<file path="config.mk">
export PLATFORM = ihp-sg13g2
export DESIGN_NAME = interfaz_tx
export DESIGN_NICKNAME = d
export VERILOG_FILES = /design/src/rtl/interfaz_tx.sv
export SDC_FILE = /design/constraint.sdc
export NUM_CORES = 1
export LEC_CHECK = 0
export BUFFER_PORTS_ARGS = -buffer_cell sg13g2_buf_4
export CAP_MARGIN = 10
export CORE_MARGIN = 25
export CORE_UTILIZATION = 55
export DETAILED_ROUTE_END_ITERATION = 8
export HOLD_SLACK_MARGIN = 0.02
export PLACE_DENSITY_LB_ADDON = 0.05
export SLEW_MARGIN = 20
export SYNTH_ARGS = -nofsm -noshare
export SYNTH_HDL_FRONTEND = slang
export SYNTH_SLANG_ARGS = --single-unit
</file>
<file path="constraint.sdc">
create_clock -name i_clk -period 1.3 [get_ports i_clk]
set_input_delay 0.13 -clock i_clk [delete_from_list [all_inputs] [get_ports i_clk]]
set_output_delay 0.13 -clock i_clk [all_outputs]
set_load 0.01 [all_outputs]
</file>
<file path="src/rtl/interfaz_tx.sv">
// Transmit-side glue between the ALU and the UART TX: queues ALU result bytes
// in a small FIFO and hands them one at a time to the UART with start/done.
//
//  state    | meaning
//  ST_IDLE  | no byte in flight; pops the FIFO head into o_data when non-empty
//  ST_START | o_tx_start high for exactly this cycle
//  ST_WAIT  | UART is sending o_data; leave on i_tx_done
module interfaz_tx #(
    parameter int NB_DATA    = 8,
    parameter int LOG2_DEPTH = 2
) (
    input  logic               i_clk,
    input  logic               i_rst,
    input  logic [NB_DATA-1:0] i_resultado,
    input  logic               i_alu_done,
    input  logic               i_tx_done,
    output logic [NB_DATA-1:0] o_data,
    output logic               o_tx_start,
    output logic               o_busy,
    output logic               o_full,
    output logic               o_overflow
);

    localparam int                  DEPTH   = 1 << LOG2_DEPTH;
    localparam logic [LOG2_DEPTH:0] CNT_MAX = (LOG2_DEPTH+1)'(DEPTH);

    typedef enum logic [1:0] {
        ST_IDLE,
        ST_START,
        ST_WAIT
    } state_t;

    state_t                  state;
    logic [NB_DATA-1:0]      mem [DEPTH];
    logic [LOG2_DEPTH-1:0]   wr_ptr;
    logic [LOG2_DEPTH-1:0]   rd_ptr;
    logic [LOG2_DEPTH:0]     count;
    logic                    push;
    logic                    pop;

    // Fullness is judged on the count before the edge, so a same-cycle pop
    // never makes room for a push into a full FIFO.
    assign push = i_alu_done && (count != CNT_MAX);
    assign pop  = (state == ST_IDLE) && (count != '0);

    assign o_busy = (state != ST_IDLE) || (count != '0);
    assign o_full = (count == CNT_MAX);

    always_ff @(posedge i_clk) begin
        if (push) begin
            mem[wr_ptr] <= i_resultado;
        end
    end

    always_ff @(posedge i_clk) begin
        if (!i_rst) begin
            state      <= ST_IDLE;
            wr_ptr     <= '0;
            rd_ptr     <= '0;
            count      <= '0;
            o_data     <= '0;
            o_tx_start <= 1'b0;
            o_overflow <= 1'b0;
        end else begin
            o_tx_start <= 1'b0;

            if (push) begin
                wr_ptr <= wr_ptr + 1'b1;
            end

            if (i_alu_done && (count == CNT_MAX)) begin
                o_overflow <= 1'b1;
            end

            case ({push, pop})
                2'b10:   count <= count + 1'b1;
                2'b01:   count <= count - 1'b1;
                default: count <= count;
            endcase

            case (state)
                ST_IDLE: begin
                    if (pop) begin
                        o_data     <= mem[rd_ptr];
                        rd_ptr     <= rd_ptr + 1'b1;
                        o_tx_start <= 1'b1;
                        state      <= ST_START;
                    end
                end
                ST_START: begin
                    state <= ST_WAIT;
                end
                ST_WAIT: begin
                    if (i_tx_done) begin
                        state <= ST_IDLE;
                    end
                end
                default: begin
                    state <= ST_IDLE;
                end
            endcase
        end
    end

endmodule

</file>
==> impl_results.md <==
* Status: complete, no violations
* Max Cap Violations at 0
* I/O pin cnt at 24
* Synth warn at 1
* Final Util at 0.702
* First-pass GRT wire length at 10100 microns
* Syn-to-layout area delta at 20.8%
* Die area at 18900 sq um
* Routed wire per std cell at 24.0 microns
* Achievable Freq at 849 MHz
* Core area at 7220 sq um
* Detailed placement HPWL at 4870 microns
* Number of global-route vias before repair at 1569
* Initial DRC count at 98
* Clock Skew at 4.08 ps
* Leakage at 164 nW
* DRC viols at 0
* Via density at 5.36
* Largest net degree at the start of global routing at 9
* Fin. Hold Viols at 0
* GRT Overall Usage at 0.0468
* Worst EP arrival at 1290 ps
* Most area-consuming cells after synthesis: dfrbpq_1 59%, mux2_1 15%, mux4_1 7.3%
* Cells after synthesis at 171
* Max-slew violations at 0
* Worst min-delay path category: in -> reg
* Setup violators final at 0
* Vert. Die Dim at 137 microns
* Metal4 Wirelength at 39 microns
* Worst Hold Launch: i_rst
* Req. time, crit path at 1410 ps
* Post-route setup slack at 121 ps
* ANT cells at 0
* Synth top area share at 0.595
* Reg2reg start: count[1]
* Measured slew at the worst slew-check pin at 315 ps
* Unrepaired setup endpoints after global routing: no
* Post_cts resized at 0
* Place WS at 156 ps
* Fillers at 324
* Row count at 22
* Setup crit start: count[1]
* Metal3 wire length at 2620 microns
* Tap cells at 0
* VDD IR-drop max at 0.00393 V
* Final worst-path cycle share at 0.907
* Clock Path Buffers at 2
* Synthesized area per cell at 24.6 sq um
* Later-pin clock latency in the skew report at 230 ps
* Clk root buf: buf_4
* Cts hold-fix bufs at 0
* Area leader, netlist: dfrbpq_1
* Overflow after GRT at 0
* Final TNS setup at 0 ps
* Clock slew at reported path FFs at 50 ps
* Netlist cell types at 28
* Max-fanout violation count at 0
* Startpoint types: register
* Relative slew margins at 0.874
* CP Class: reg -> reg
* CP max FO at 8
* Post-Synthesis Cell Area at 4200 sq um
* Post-DRT Antenna Nets at 0
* Top layer in use: Metal4
* Post-CTS Setup Bufs at 0
* Initial Util at 0.581
* CTS Buf Count at 9
* Final instance count without filler cells at 262
* DP Cell Count at 248
* TritonCTS Sinks at 51
* WL Metal2 at 3630 microns
* Final Power at 3.92 mW
* Initial antenna violation count at 0
* Via Count at 1404
* Sequential share of the synthesized area at 0.595
* PortBufs at 23
* CP Capture Type: register
* CTS tree: built
* Final min period at 1180 ps
* Most used DFF post-synth: dfrbpq_1
* DRT Wirelength at 6290 microns
* Horiz. Die Dim at 137 microns
* Nets at 271
* Drt pass-1 iters at 4
* Register bit total from synthesis at 51
* Placer congestion estimate at 0.463
* H-tree depth at 3
* Pwr dens at 773 nW/um^2
* Ratio of cells with drive above 1 in the final layout at 0.160
[cell families (layout without fill, tap and decap cells)]
logic type,Yosys count,in the layout,synth area share
AOI/OAI and AO/OA,20,20,0.0531
xor gates and xnor gates,4,4,0.0138
buffers and inverters,15,56,0.0302
DFF,51,51,0.595
muxes,42,42,0.219
other,1,51,0.00173
and+or+nand+nor,38,38,0.0868
[synth_stat cells (2+ instances only)]
cell type	count
a21o_1	10
a21oi_1	5
and2_1	8
buf_1	2
buf_2	4
dfrbpq_1	51
inv_1	7
mux2_1	34
mux4_1	8
nand2_1	3
nand3_1	7
nand3b_1	2
nor2_1	7
nor2_2	2
nor3_1	3
o21ai_1	4
xnor2_1	3
[state kept, by name, indices dropped and copies added, names as in the netlist]
name and flops:
wr_ptr 2, count 3, o_tx_start 1, rd_ptr 2, o_data 8, mem 32, state 2, o_overflow 1
[power by group]
part           internal, mW  switching (mW)
combinational         0.386           0.203
sequential             2.60           0.134
clock                 0.267           0.331
total                  3.25           0.668
[worst paths after layout]
| check | endpoint | slack, ps | cells after the start |
|---|---|---|---|
| setup / recovery | mem[1][5] | 120 | 5 |
| hold reg to reg | o_overflow | 290 | 2 |
| setup reg to reg | mem[1][5] | 120 | 5 |
| hold / removal | count[2] | 70 | 3 |
[per-layer routing]
metal / vias up / global-route usage
Metal1: 784 / -
Metal2: 612 / 0.124
Metal3: 8 / 0.0695
Metal4: 0 / 0
Metal5: - / 0
[cells in the final DEF, fill, tap and decap left out]
master,synthesis,routed
dfrbpq_1,51,51
tiehi,1,51
mux2_1,34,34
buf_4,1,32
inv_1,7,12
a21o_1,10,10
mux4_1,8,8
and2_1,8,8
buf_1,2,8
nor2_1,7,7
nand3_1,7,7
a21oi_1,5,5
o21ai_1,4,4
nor3_1,3,3
nand2_1,3,3
xnor2_1,3,3
buf_2,4,3
nor2_2,2,2
nand3b_1,2,2
and2_2,1,1
nor4_2,1,1
nand2b_1,1,1
or2_1,1,1
nor3_2,1,1
or3_2,1,1
xor2_1,1,1
a221oi_1,1,1
buf_8,1,1
[final cells by class]
| type | count | area (sq um) | area share |
|---|---|---|---|
| clock buffer | 9 | 131 | 0.0257 |
| clock inverter | 5 | 27.2 | 0.00536 |
| inverter | 7 | 38.1 | 0.00751 |
| multi-input combinational | 104 | 1570 | 0.309 |
| sequential | 51 | 2500 | 0.492 |
| tie | 51 | 370 | 0.0729 |
| timing repair buffer | 35 | 443 | 0.0872 |
[worst max-delay path: stages, from the launching register on]
cell	delay [ps]
dfrbpq_1	260
nor2_2	70
a21oi_1	190
nand3_1	140
buf_1	220
mux2_1	180
[through the flow]
step	hold slack, ps	instance area (sq um)
after CTS	66.6	5070
final	71.4	5070
after global routing	79.3	5070
after global placement	278	4920
after detailed placement	287	4920
after floorplan	221	4560
(Power assumes the default switching activity.)
